<file path="config.mk">
export PLATFORM = ihp-sg13g2
export DESIGN_NAME = instr_mem_ctrl_flat
export DESIGN_NICKNAME = d
export VERILOG_FILES = /design/src/rtl/instr_mem_ctrl_if.sv /design/src/rtl/instr_mem_ctrl.sv /design/src/flat_wrapper.sv
export SDC_FILE = /design/constraint.sdc
export NUM_CORES = 1
export LEC_CHECK = 0
export BUFFER_PORTS_ARGS = -buffer_cell sg13g2_buf_2
export CORE_MARGIN = 17
export CORE_UTILIZATION = 40
export DETAILED_ROUTE_END_ITERATION = 8
export PLACE_DENSITY = 0.57
export SYNTH_ARGS = -nofsm -noshare
export SYNTH_HDL_FRONTEND = slang
export SYNTH_SLANG_ARGS = --single-unit
export TNS_END_PERCENT = 5
</file>
<file path="constraint.sdc">
create_clock -name clk -period 2.1 [get_ports clk]
set_clock_uncertainty 0.2 [all_clocks]
set_input_delay 0.42 -clock clk [delete_from_list [all_inputs] [get_ports clk]]
set_output_delay 0.42 -clock clk [all_outputs]
set_load 0.005 [all_outputs]
</file>
<file path="src/rtl/instr_mem_ctrl_if.sv">
// Fetch, response and program-load signals shared between the fetch stage and the instruction memory.
// The master drives requests and loads; the slave is the memory controller.
interface instr_mem_ctrl_if #(
    parameter int ADDR_W = 32
);
    logic              req_valid;
    logic              req_ready;
    logic [ADDR_W-1:0] pc;
    logic              rsp_valid;
    logic              rsp_ready;
    logic [31:0]       instr;
    logic              fault_mis;
    logic              fault_rng;
    logic              ld_we;
    logic [ADDR_W-1:0] ld_addr;
    logic [31:0]       ld_data;
    logic              busy;

    modport master (
        output req_valid, pc, rsp_ready, ld_we, ld_addr, ld_data,
        input  req_ready, rsp_valid, instr, fault_mis, fault_rng, busy
    );

    modport slave (
        input  req_valid, pc, rsp_ready, ld_we, ld_addr, ld_data,
        output req_ready, rsp_valid, instr, fault_mis, fault_rng, busy
    );
endinterface

</file>
<file path="src/rtl/instr_mem_ctrl.sv">
// Writable big-endian instruction memory with a registered valid/ready fetch port,
// a word-wide program-load port and a hardware clear sequence after reset.
//
// state | meaning
// ------+------------------------------------------------------------
// CLEAR | writing INIT_WORD to word clr_idx each cycle; no fetch/load
// RUN   | fetches and program loads serviced; left only via reset
module instr_mem_ctrl #(
    parameter int          ADDR_W      = 32,
    parameter int          DEPTH_BYTES = 64,
    parameter logic [31:0] INIT_WORD   = 32'h0000_0000
) (
    input logic             clk,
    input logic             reset,
    instr_mem_ctrl_if.slave bus
);
    localparam int NW = DEPTH_BYTES / 4;
    localparam int AW = $clog2(DEPTH_BYTES);
    localparam int IW = AW - 2;
    localparam logic [ADDR_W-1:0] LAST_ADDR = ADDR_W'(DEPTH_BYTES - 4);
    localparam logic [IW-1:0]     LAST_IDX  = IW'(NW - 1);

    typedef enum logic {
        CLEAR,
        RUN
    } state_t;

    state_t        state;
    state_t        state_nxt;
    logic [IW-1:0] clr_idx;
    logic [31:0]   mem [NW];

    logic          rsp_valid_q;
    logic [31:0]   instr_q;
    logic          mis_q;
    logic          rng_q;

    logic          req_ready_c;
    logic          accept;
    logic          mem_we;
    logic [IW-1:0] mem_idx;
    logic [31:0]   mem_wdata;
    logic          pc_mis;
    logic          pc_rng;
    logic          ld_ok;
    logic          unused_ld_lsb;

    assign pc_mis = |bus.pc[1:0];
    assign pc_rng = bus.pc > LAST_ADDR;
    // Load address low bits are don't-care, so the range test uses the word-aligned address.
    assign ld_ok  = {bus.ld_addr[ADDR_W-1:2], 2'b00} <= LAST_ADDR;
    assign unused_ld_lsb = ^bus.ld_addr[1:0];

    always_ff @(posedge clk) begin
        if (!reset) begin
            state   <= CLEAR;
            clr_idx <= '0;
        end else begin
            state <= state_nxt;
            if (state == CLEAR) begin
                clr_idx <= clr_idx + 1'b1;
            end
        end
    end

    always_comb begin
        state_nxt   = state;
        req_ready_c = 1'b0;
        mem_we      = 1'b0;
        mem_idx     = clr_idx;
        mem_wdata   = INIT_WORD;
        case (state)
            CLEAR: begin
                mem_we = 1'b1;
                if (clr_idx == LAST_IDX) begin
                    state_nxt = RUN;
                end
            end
            RUN: begin
                // A load blocks the fetch port for the cycle so the two never collide on the array.
                req_ready_c = ~bus.ld_we & (~rsp_valid_q | bus.rsp_ready);
                if (bus.ld_we && ld_ok) begin
                    mem_we    = 1'b1;
                    mem_idx   = bus.ld_addr[AW-1:2];
                    mem_wdata = bus.ld_data;
                end
            end
        endcase
    end

    assign accept = bus.req_valid & req_ready_c;

    always_ff @(posedge clk) begin
        if (reset && mem_we) begin
            mem[mem_idx] <= mem_wdata;
        end
    end

    always_ff @(posedge clk) begin
        if (!reset) begin
            rsp_valid_q <= 1'b0;
            instr_q     <= '0;
            mis_q       <= 1'b0;
            rng_q       <= 1'b0;
        end else if (accept) begin
            rsp_valid_q <= 1'b1;
            instr_q     <= (pc_mis || pc_rng) ? 32'h0 : mem[bus.pc[AW-1:2]];
            mis_q       <= pc_mis;
            rng_q       <= pc_rng;
        end else if (bus.rsp_ready) begin
            rsp_valid_q <= 1'b0;
        end
    end

    assign bus.req_ready = req_ready_c;
    assign bus.rsp_valid = rsp_valid_q;
    assign bus.instr     = instr_q;
    assign bus.fault_mis = mis_q;
    assign bus.fault_rng = rng_q;
    assign bus.busy      = (state == CLEAR);
endmodule

</file>
<file path="src/flat_wrapper.sv">
// flat-port wrapper written by rule: the top's interface ports become plain ports
module instr_mem_ctrl_flat 
#(
    parameter int          ADDR_W      = 32,
    parameter int          DEPTH_BYTES = 64,
    parameter logic [31:0] INIT_WORD   = 32'h0000_0000
)
  (clk, reset, bus_req_valid, bus_pc, bus_rsp_ready, bus_ld_we, bus_ld_addr, bus_ld_data, bus_req_ready, bus_rsp_valid, bus_instr, bus_fault_mis, bus_fault_rng, bus_busy);
  instr_mem_ctrl_if #(.ADDR_W(ADDR_W)) bus_i ();
  input logic clk;
  input logic reset;
  input wire logic [$bits(bus_i.req_valid)-1:0] bus_req_valid;
  input wire logic [$bits(bus_i.pc)-1:0] bus_pc;
  input wire logic [$bits(bus_i.rsp_ready)-1:0] bus_rsp_ready;
  input wire logic [$bits(bus_i.ld_we)-1:0] bus_ld_we;
  input wire logic [$bits(bus_i.ld_addr)-1:0] bus_ld_addr;
  input wire logic [$bits(bus_i.ld_data)-1:0] bus_ld_data;
  output wire logic [$bits(bus_i.req_ready)-1:0] bus_req_ready;
  output wire logic [$bits(bus_i.rsp_valid)-1:0] bus_rsp_valid;
  output wire logic [$bits(bus_i.instr)-1:0] bus_instr;
  output wire logic [$bits(bus_i.fault_mis)-1:0] bus_fault_mis;
  output wire logic [$bits(bus_i.fault_rng)-1:0] bus_fault_rng;
  output wire logic [$bits(bus_i.busy)-1:0] bus_busy;
  assign bus_i.req_valid = bus_req_valid;
  assign bus_i.pc = bus_pc;
  assign bus_i.rsp_ready = bus_rsp_ready;
  assign bus_i.ld_we = bus_ld_we;
  assign bus_i.ld_addr = bus_ld_addr;
  assign bus_i.ld_data = bus_ld_data;
  assign bus_req_ready = bus_i.req_ready;
  assign bus_rsp_valid = bus_i.rsp_valid;
  assign bus_instr = bus_i.instr;
  assign bus_fault_mis = bus_i.fault_mis;
  assign bus_fault_rng = bus_i.fault_rng;
  assign bus_busy = bus_i.busy;
  instr_mem_ctrl #(.ADDR_W(ADDR_W), .DEPTH_BYTES(DEPTH_BYTES), .INIT_WORD(INIT_WORD)) u_core (.clk(clk), .reset(reset), .bus(bus_i));
endmodule
</file>
==> impl_results.md, run 1 <==
* Core Area at around 0.14 mm^2
* Post-CTS Resized at 0
* DRC viols at 0
* Synth unique cells at 36
* Mapped Area at roughly 0.055 mm^2
* CP required at around 2100 ps
* Drt first pass iters at 5
* Worst-margin pin slew at approximately 320 ps
* Ys Warns at 1
* Syn Area/Cell at between 15 and 20 um^2
* Max-fanout violation count at 1
* IO Port Bufs at 135
* Initial antenna violation count at 0
* Worst setup EP type: flip-flop
* Metal4 routed WL at 2780 um
* Worst EP arrival at approximately 1900 ps
* Final setup vio count at 0
* All-Layer GR Usage at under 10%
* Clock slew at reported path FFs at ~20 ps
* Number of fillers in the final layout at about 7.8k
* First-pass GRT wire length at ~180000 um
* WL Metal3 at roughly 55000 um
* Vias in the first global route at approximately 22k
* Sequential area share after synthesis at about half
* Initial Util at about two fifths
* Reg2reg setup slack at around 230 ps
* WL Metal2 at roughly 66000 um
* Top-Level Pins at roughly 140
* Slew HR at between 80% and 90%
* Total CTS buffers at 86
* Power Dens Cells at 394 mW/mm^2
* Max Slew Vio Count at 0
* Violated checks: max-fanout violations
* Share of layout cells above drive strength 1 at 12.8%
* Post-Route WL at roughly 120000 um
* Area delta synth->final at 16.7%
* Final Cell Area at ~0.064 mm^2
* Fmax at approximately 540 MHz
* Max_cap viols at 0
* RePlAce Congestion at between 0.4 and 0.5
* Via count at 21.4k
* Iter 0 DRT Violations at around 1.0k
* Startpoint Class: flip-flop
* Die area at 0.164 mm^2
* Worst Path Max Fanout at 8
* Max H-tree Level at 4
* Worst Hold Class: reg -> reg
* Final #Nets at roughly 3.8k
* Hold Vio Cnt, Final at 0
* Post-Synthesis Cells at between 2k and 3k
* DIE HEIGHT at a little over 400 um
* Root buf cell: buf_16
* Routed WL per cell at 33.5 um
* Vias per cell at roughly 5.8
* Leakage Power at a little under 5000 nW
* DP Area at ~0.060 mm^2
* Seq cells post-synth at roughly 550
* CP Class: reg -> reg
* Tcrit/Tclk final at between 80% and 90%
* Final min period at approximately 1900 ps
* Clk buf depth at 3
* Setup TNS at 0 ps
* Post-route ant nets at 0
* Inserted tap cell count at 0
* CTS sink cnt at 552
* # rows at just under 100
* Diodes inserted at 0
* Gr ovfl total at 0
* RSZ-0062 raised after global routing: false
* Worst-Skew Late Latency at 350 ps
* Status: finished, violations left
* Largest net degree at the start of global routing at 17
* DPL Wire Length at between 90000 and 100000 um
* Die X at a little over 400 um
* Max VDD drop at around 0.012 V
* CTS tree: done
-- cell usage after synthesis (all sizes together) --
master | n | area share (%)
dfrbpq | 552 | 49
nand2 | 447 | 5.9
nor2 | 398 | 5.3
a21o | 355 | 8.2
buf | 322 | 9.5
mux2 | 250 | 8.2
nor2b | 144 | 2.4
mux4 | 99 | 6.9
nand3 | 46 | 0.76
and2 | 40 | 0.66
o21ai | 32 | 0.53
a22oi | 29 | 0.57
nor4 | 25 | 0.85
a21oi | 19 | 0.42
nand4 | 8 | 0.16
nand2b | 6 | 0.099
nor3 | 5 | 0.11
nand3b | 4 | 0.092
inv | 2 | 0.020
or3 | 2 | 0.046
xor2 | 2 | 0.053
and3 | 1 | 0.023
and4 | 1 | 0.026
or2 | 1 | 0.016
tiehi | 1 | 0.013
xnor2 | 1 | 0.026
-- flip-flops by register name, summed over array words and instances, names as in the netlist --
signal                flops
u_core.bus.fault_mis      1
u_core.bus.fault_rng      1
u_core.bus.instr         32
u_core.bus.rsp_valid      1
u_core.clr_idx            4
u_core.mem              512
u_core.state              1
-- critical path, stage by stage (launching register included) --
cell      delay, ps
dfrbpq_1        220
nor2_1          280
nand4_1         340
buf_1           270
buf_2           210
nand2_1          60
nor2_1           40
a21o_1          110
-- cells by family after synthesis --
kind of cell / count (synthesis) / synth area share [%]
mux: 349 / 15.1
xor+xnor: 3 / 0.0791
compound gates: 435 / 9.72
flops: 552 / 49.1
simple gates: 1128 / 16.4
buf+inv: 324 / 9.54
other cells: 1 / 0.0132
-- layout by cell type, fill, tap and decap left out, drive strengths merged, types with 4 or more instances in the layout --
cell / n
a21o: 355
and2: 40
nand2: 447
dlygate4sd3: 7
tiehi: 552
nand3: 46
a21oi: 19
mux4: 99
nand4: 8
a22oi: 29
nor3: 5
mux2: 250
nand3b: 4
dfrbpq: 552
o21ai: 32
nand2b: 6
nor2: 398
nor4: 25
nor2b: 144
buf: 669
-- metrics by stage --
step | hold WS [ps] | util [%] | total power, mW | std cells | setup WS [ps]
6_report | 82.6 | 47.3 | 25.3 | 3697 | 231
5_1_grt | 16.0 | 47.3 | 25.8 | 3697 | 65.8
3_5_place_dp | 78.0 | 43.9 | 15.3 | 3593 | 38.7
2_1_floorplan | 69.8 | - | 15.0 | 3343 | 363
3_3_place_gp | 75.0 | 43.9 | 15.3 | 3593 | 65.3
4_1_cts | 16.4 | 47.2 | 25.3 | 3690 | 209
-- metal layers --
metal   vias to the layer above  part of all wire (%)  track usage (%)
Metal2                     9862                    53             23.6
Metal3                      312                    45             16.1
Metal5                        -                     0                0
Metal1                    11200                     -                -
Metal4                        0                   2.2            0.178
-- timing repair --
item | 4_1_cts | 5_1_grt
hold buffers | 0 | 7
hold endpoints to repair | 0 | 20
setup buffers | 0 | 0
-- final timing paths --
check,startpoint,to,depth (start not counted)
max reg2reg,u_core.state,u_core.mem[2][19],7
min reg2reg,u_core.bus.instr[25],u_core.bus.instr[25],2
max,u_core.state,u_core.mem[2][19],7
min,u_core.bus.instr[25],u_core.bus.instr[25],2
-- where the power goes --
part	internal (mW)	switching, mW	total (mW)
logic	0.392	0.521	0.913
registers	14.2	0.00512	14.3
clock network	6.70	3.41	10.1
total	21.3	3.94	25.3
-- layout make-up --
cell class / count / area, um^2 / share of cell area (%)
flip-flops and latches: 552 / 27000 / 42.1
multi-input cells: 1915 / 22700 / 35.4
repair buffers: 579 / 6030 / 9.39
clock buffers: 97 / 4400 / 6.85
tie cells: 552 / 4010 / 6.24
inverters: 2 / 10.9 / 0.0170
No activity file was read; power rests on OpenSTA's default activity.
==> run 2, diff against run 1 <==
==> constraint.sdc (replaced) <==
create_clock -name clk -period 2.2 [get_ports clk]
set_clock_uncertainty 0.2 [all_clocks]
set_input_delay 0.44 -clock clk [delete_from_list [all_inputs] [get_ports clk]]
set_output_delay 0.44 -clock clk [all_outputs]
set_load 0.005 [all_outputs]
==> impl_results.md, run 2 (synthesis gave the netlist of run 1 again) <==
* Delay-heaviest family, CP: buffers and inverters
* Final #Nets at 3779 (-0.26%)
* Post-CTS Resized at 0 (unchanged)
* Post-route ant nets at 0 (unchanged)
* DP Area at 0.0593 mm^2 (-0.70%)
* Worst Hold Class: reg -> reg
* IO Port Bufs at 135 (unchanged)
* Total Power at 24.1 mW (-4.7%)
* WHS at 81.4 ps (-1.17 ps)
* Most numerous cell on the critical path: buf_2
* Pre-CTS setup slack at -3.25 ps (-42.0 ps)
* Max-fanout violation count at 1 (unchanged)
* Post-CTS Setup Bufs at 0 (unchanged)
* Critical path buffer and inverter count at 4 (+2)
* Tcrit/Tclk final at 89.0% (about the same)
* CTS tree: done
* Worst-Skew Late Latency at 350 ps (about the same)
* Routed WL per cell at 33.5 um (-0.22%)
* Diodes inserted at 0 (unchanged)
* Max VDD drop at 0.0150 V (+29%)
* Via count at 21.3k (-0.65%)
* Top-Level Pins at 138 (unchanged)
* Vias in the first global route at 21.9k (-2.1%)
* Clock slew at reported path FFs at 30 ps (about the same)
* Critical-path cell list: nor2b_2 -> nand4_1 -> buf_2 -> buf_2 -> nor4_2 -> buf_2 -> buf_2 -> nor2_1 -> a21o_1
* Finished Layout Cells at 3687 (-0.27%)
* Max H-tree Level at 4 (unchanged)
* CTS sink cnt at 552 (unchanged)
* Setup TNS at 0 ps (unchanged)
* Fmax at 511 MHz (-4.6%)
* Power Dens Cells at 378 mW/mm^2 (-3.9%)
* # rows at 97 (unchanged)
* Area delta synth->final at 15.7%
* Core Area at 0.136 mm^2 (unchanged)
* Hold buffers post-CTS at 0 (unchanged)
* All-Layer GR Usage at 9.68% (-0.11 points)
* Global-route Metal4 utilization at 0.397% (+0.22 points)
* RSZ-0062 raised after global routing: false
* Post-Route WL at 123000 um (-0.49%)
* Gr ovfl total at 0 (unchanged)
* Initial Util at 40.5% (unchanged)
* Clk buf depth at 3 (unchanged)
* Max Slew Vio Count at 0 (unchanged)
* Worst path slowest cell: dfrbpq_1
* Metal3 Use GR at 15.8% (-0.31 points)
* Leakage Power at 4870 nW (about the same)
* Largest register FFs at 512 (unchanged)
* DRC viols at 0 (unchanged)
* CP required at 2220 ps (+100 ps)
* Dpl cells at 3590 (-0.083%)
* Iter 0 DRT Violations at 1017 (-2.8%)
* Slew HR at 87.4% (+0.34 points)
* Share of layout cells above drive strength 1 at 12.3% (-0.51 points)
* Top reg by flops: u_core.mem
* Slowest stage delay, CP at 230 ps (-110 ps)
* GR Layer Usage Metal2 at 23.2% (-0.34 points)
* Worst Path Max Fanout at 8 (unchanged)
* Total CTS buffers at 86 (unchanged)
* CP Class: reg -> reg
* Worst EP arrival at 1980 ps (+90 ps)
* Die X at 405 um (unchanged)
* Worst setup EP type: flip-flop
* Most Crowded Layer GR: Metal2
* Die area at 0.164 mm^2 (unchanged)
* First-pass GRT wire length at 178000 um (-1.4%)
* Worst-margin pin slew at 316 ps (-8.48 ps)
* Startpoint Class: flip-flop
* Vias per cell at 5.77 (-0.38%)
* Drt first pass iters at 5 (unchanged)
* DIE HEIGHT at 405 um (unchanged)
* Final setup vio count at 0 (unchanged)
* Final min period at 1960 ps (+89.5 ps)
* RePlAce Congestion at 0.451 (-0.55%)
* Most frequent cells in the layout: 552 x dfrbpq_1, 552 x tiehi, 446 x nand2_1, 397 x nor2_1, 355 x a21o_1
* Status: finished, violations left
* Largest net degree at the start of global routing at 17 (unchanged)
* Fin worst setup slack at 241 ps (+10.5 ps)
* Max_cap viols at 0 (unchanged)
* Violated checks: max-fanout violations
* Final core occ at 46.9% (-0.39 points)
* Final Cell Area at 0.0637 mm^2 (-0.83%)
* DPL Wire Length at 93400 um (-0.43%)
* Root buf cell: buf_16
* Hold Vio Cnt, Final at 0 (unchanged)
* Inserted tap cell count at 0 (unchanged)
* Initial antenna violation count at 0 (unchanged)
[run 2: changes by cell type in the layout (fill, tap and decap cells not counted), sizes merged]
cell         change
dlygate4sd3      -7
buf              -3
[run 2: routing by layer]
metal / routed length (um) / share of wire [%] / vias to the layer above
Metal1: - / - / 11200
Metal5: 24 / 0.019 / -
Metal3: 55000 / 45 / 366
Metal2: 64500 / 52 / 9680
Metal4: 3850 / 3.1 / 4
[run 2: path summary, 6_finish.rpt]
| path | start | to | slack [ps] | depth (start not counted) |
|---|---|---|---|---|
| hold reg to reg | u_core.bus.instr[22] | u_core.bus.instr[22] | 80 | 2 |
| setup / recovery | u_core.state | u_core.mem[4][23] | 240 | 9 |
| setup reg to reg | u_core.state | u_core.mem[4][23] | 240 | 9 |
| hold / removal | u_core.bus.instr[22] | u_core.bus.instr[22] | 80 | 2 |
[run 2: area by class of cell]
| type | instances | area (um^2) |
|---|---|---|
| clock buffer | 97 | 4400 |
| fill | 7887 | 72200 |
| inverter | 2 | 10.9 |
| multi-input combinational | 1915 | 22700 |
| sequential | 552 | 27000 |
| tie | 552 | 4010 |
| timing repair buffer | 569 | 5500 |
[run 2: tightest hold or removal path, cell delays in order (launching register included)]
cell	delay, ps
dfrbpq_1	170
nand2_1	40
o21ai_1	40
[run 2: power breakdown]
part / switching [mW] / total [mW] / internal, mW
clock network: 3.23 / 9.63 / 6.40
logic: 0.494 / 0.858 / 0.363
registers: 0.00402 / 13.6 / 13.6
==> run 3, diff against run 2 <==
--- a/config.mk
+++ b/config.mk
@@ -5,11 +5,13 @@
 export SDC_FILE = /design/constraint.sdc
 export NUM_CORES = 1
 export LEC_CHECK = 0
-export BUFFER_PORTS_ARGS = -buffer_cell sg13g2_buf_2
 export CORE_MARGIN = 17
 export CORE_UTILIZATION = 40
 export DETAILED_ROUTE_END_ITERATION = 8
-export PLACE_DENSITY = 0.57
+export DONT_BUFFER_PORTS = 1
+export PLACE_DENSITY = 0.56
+export RECOVER_POWER = 50
+export SLEW_MARGIN = 10
 export SYNTH_ARGS = -nofsm -noshare
 export SYNTH_HDL_FRONTEND = slang
 export SYNTH_SLANG_ARGS = --single-unit
==> impl_results.md, run 3 (synthesis gave the netlist of run 1 again) <==
* Leading cell type in the layout, fill and taps excluded: tiehi
* Area delta synth->final at 13.9%
* RR Startpoint: u_core.state
* Max-fanout violation count at 7 (+6)
* DRC viols at 0 (unchanged)
* Startpoint Class: flip-flop
* Inserted tap cell count at 0 (unchanged)
* Total Power at 24.0 mW (-0.44%)
* Power Dens Cells at 383 mW/mm^2 (+1.1%)
* All-Layer GR Usage at 10.0% (+0.35 points)
* Worst path slowest cell: buf_1
* Hold path cells at 1 (-1)
* Clk buf depth at 3 (unchanged)
* DP Area at 0.0567 mm^2 (-4.4%)
* Fmax at 498 MHz (-2.4%)
* Routed WL per cell at 37.5 um (+12%)
* Worst EP arrival at 2050 ps (+70 ps)
* First-pass GRT wire length at 184000 um (+3.3%)
* CTS sink cnt at 552 (unchanged)
* RSZ-0062 raised after global routing: false
* Final setup vio count at 0 (unchanged)
* Max Slew Vio Count at 0 (unchanged)
* Largest register FFs at 512 (unchanged)
* Sw Ratio at 15.2% (-0.32 points)
* Total CTS buffers at 86 (unchanged)
* Clock Power Share at 40.2% (+0.2 points)
* Worst-Skew Late Latency at 370 ps (+20 ps)
* Top reg by flops: u_core.mem
* Critical path buffer and inverter count at 4 (unchanged)
* Reg power frac at 56.7% (+0.2 points)
* WL Metal3 at 55300 um (+0.47%)
* Reg2reg end: u_core.mem[15][26]
* Final Cell Area at 0.0627 mm^2 (-1.6%)
* Iter 0 DRT Violations at 1328 (+31%)
* # rows at 97 (unchanged)
* Post-route ant nets at 0 (unchanged)
* Hold Vio Cnt, Final at 0 (unchanged)
* Reg2reg setup slack at 190 ps (-50 ps)
* Post-CTS Setup Bufs at 0 (unchanged)
* Combinational power share at 3.0% (-0.6 points)
* Largest net degree at the start of global routing at 127 (+110)
* WL Metal2 at 71900 um (+11%)
* Max H-tree Level at 4 (unchanged)
* Drt first pass iters at 5 (unchanged)
* DIE HEIGHT at 405 um (unchanged)
* Tcrit/Tclk final at 91.3% (+2.2 points)
* Worst Hold Class: in -> reg
* Final min period at 2010 ps (+49.1 ps)
* Worst-margin pin slew at 421 ps (+104 ps)
* Diodes inserted at 0 (unchanged)
* Via count at 21.6k (+1.4%)
* Core Area at 0.136 mm^2 (unchanged)
* Root buf cell: buf_16
* Gr ovfl total at 0 (unchanged)
* Initial antenna violation count at 4 (+4)
* IO Port Bufs at 0 (-100%)
* Hold EP: u_core.mem[9][21]
* Vias in the first global route at 21.6k (-1.6%)
* Most frequent cells in the layout: 552 x tiehi, 551 x dfrbpq_1, 446 x nand2_1, 397 x nor2_1, 355 x a21o_1
* DPL Wire Length at 85000 um (-9.0%)
* Clock slew at reported path FFs at 30 ps (about the same)
* Leakage Power at 4950 nW (+1.7%)
* Share of layout cells above drive strength 1 at 7.11% (-5.2 points)
* Cell-internal power at 20.3 mW (about the same)
* Die area at 0.164 mm^2 (unchanged)
* CP Class: reg -> reg
* Switching pwr at 3.64 mW (-2.5%)
* Slowest stage delay, CP at 260 ps (+30 ps)
* RePlAce Congestion at 0.452 (+0.11%)
* Worst Path Max Fanout at 8 (unchanged)
* CTS tree: done
* Violated checks: max-fanout violations
* Delay-heaviest family, CP: buffers and inverters
* Final #Nets at 3594 (-4.9%)
* Initial Util at 40.5% (unchanged)
* HP Start: bus_ld_data[21]
* Slew HR at 83.2% (-4.2 points)
* Top-Level Pins at 138 (unchanged)
* Status: finished, violations left
* Worst setup EP type: flip-flop
* Setup TNS at 0 ps (unchanged)
* Post-Route WL at 131000 um (+6.4%)
* Die X at 405 um (unchanged)
* CP required at 2240 ps (+20 ps)
* Critical-path cell list: nor2b_2 -> nand4_1 -> buf_2 -> or3_1 -> buf_1 -> nor2_1 -> buf_8 -> buf_1 -> mux2_1
* Vias per cell at 6.16 (+6.8%)
* R2R depth at 9 (unchanged)
* Max_cap viols at 0 (unchanged)
* Most numerous cell on the critical path: buf_1
* Metal4 routed WL at 4080 um (+6.1%)
* Max VDD drop at 0.0122 V (-18%)
-- run 3: final cells by class --
cell class / instances / area [um^2]
Tie cell: 552 / 4010
Sequential cell: 552 / 27000
Clock buffer: 97 / 4400
Inverter: 2 / 10.9
Multi-Input combinational cell: 1915 / 22700
Fill cell: 7809 / 73200
Timing Repair Buffer: 384 / 4550
-- run 3: layer usage --
| metal | up-vias | share of wire (%) | track usage (%) |
|---|---|---|---|
| Metal5 | - | 0.078 | 0 |
| Metal4 | 10 | 3.1 | 0.168 |
| Metal3 | 521 | 42 | 15.5 |
| Metal2 | 10200 | 55 | 25.5 |
| Metal1 | 10800 | - | - |
-- run 3: per-stage QoR --
step	cells	util [%]	hold slack [ps]	setup slack (ps)
4_1_cts	3452	45.8	1.29	173
3_3_place_gp	3284	41.7	92.3	37.4
3_5_place_dp	3284	41.7	98.1	24.1
6_report	3502	46.1	37.7	192
2_1_floorplan	3343	-	69.8	443
5_1_grt	3502	46.1	1.54	18.9
-- run 3: power by group through the flow --
stage | Sequential [mW] | Combinational [mW] | Clock [mW]
global placement | 13.7 | 0.487 | 0
global route | 13.6 | 0.816 | 10.1
finish | 13.6 | 0.731 | 9.65
floorplan | 13.7 | 0.578 | 0
detailed placement | 13.7 | 0.486 | 0
CTS | 13.6 | 0.667 | 9.68
-- run 3: worst reg2reg max path, delay by kind of cell, from the launching register on --
family / cells / stage delay (ps)
simple gates: 4 / 580
mux: 1 / 230
buf+inv: 4 / 640
flops: 1 / 230
-- run 3: worst max path at each step --
stage / startpoint / end / depth (start not counted)
after floorplan: bus_ld_addr[19] / u_core.mem[1][0] / 9
after global placement: bus_ld_we / u_core.mem[15][15] / 8
after detailed placement: bus_ld_we / u_core.mem[4][11] / 10
after CTS: u_core.state / u_core.mem[0][13] / 10
after global routing: u_core.state / u_core.mem[11][20] / 8
final: u_core.state / u_core.mem[15][26] / 9
-- run 3: repair_timing --
| action | in CTS | in global routing |
|---|---|---|
| hold buffers | 71 | 26 |
| resized for setup | 0 | 5 |
| endpoints found under the setup margin | 0 | 62 |
| hold endpoints to repair | 258 | 107 |
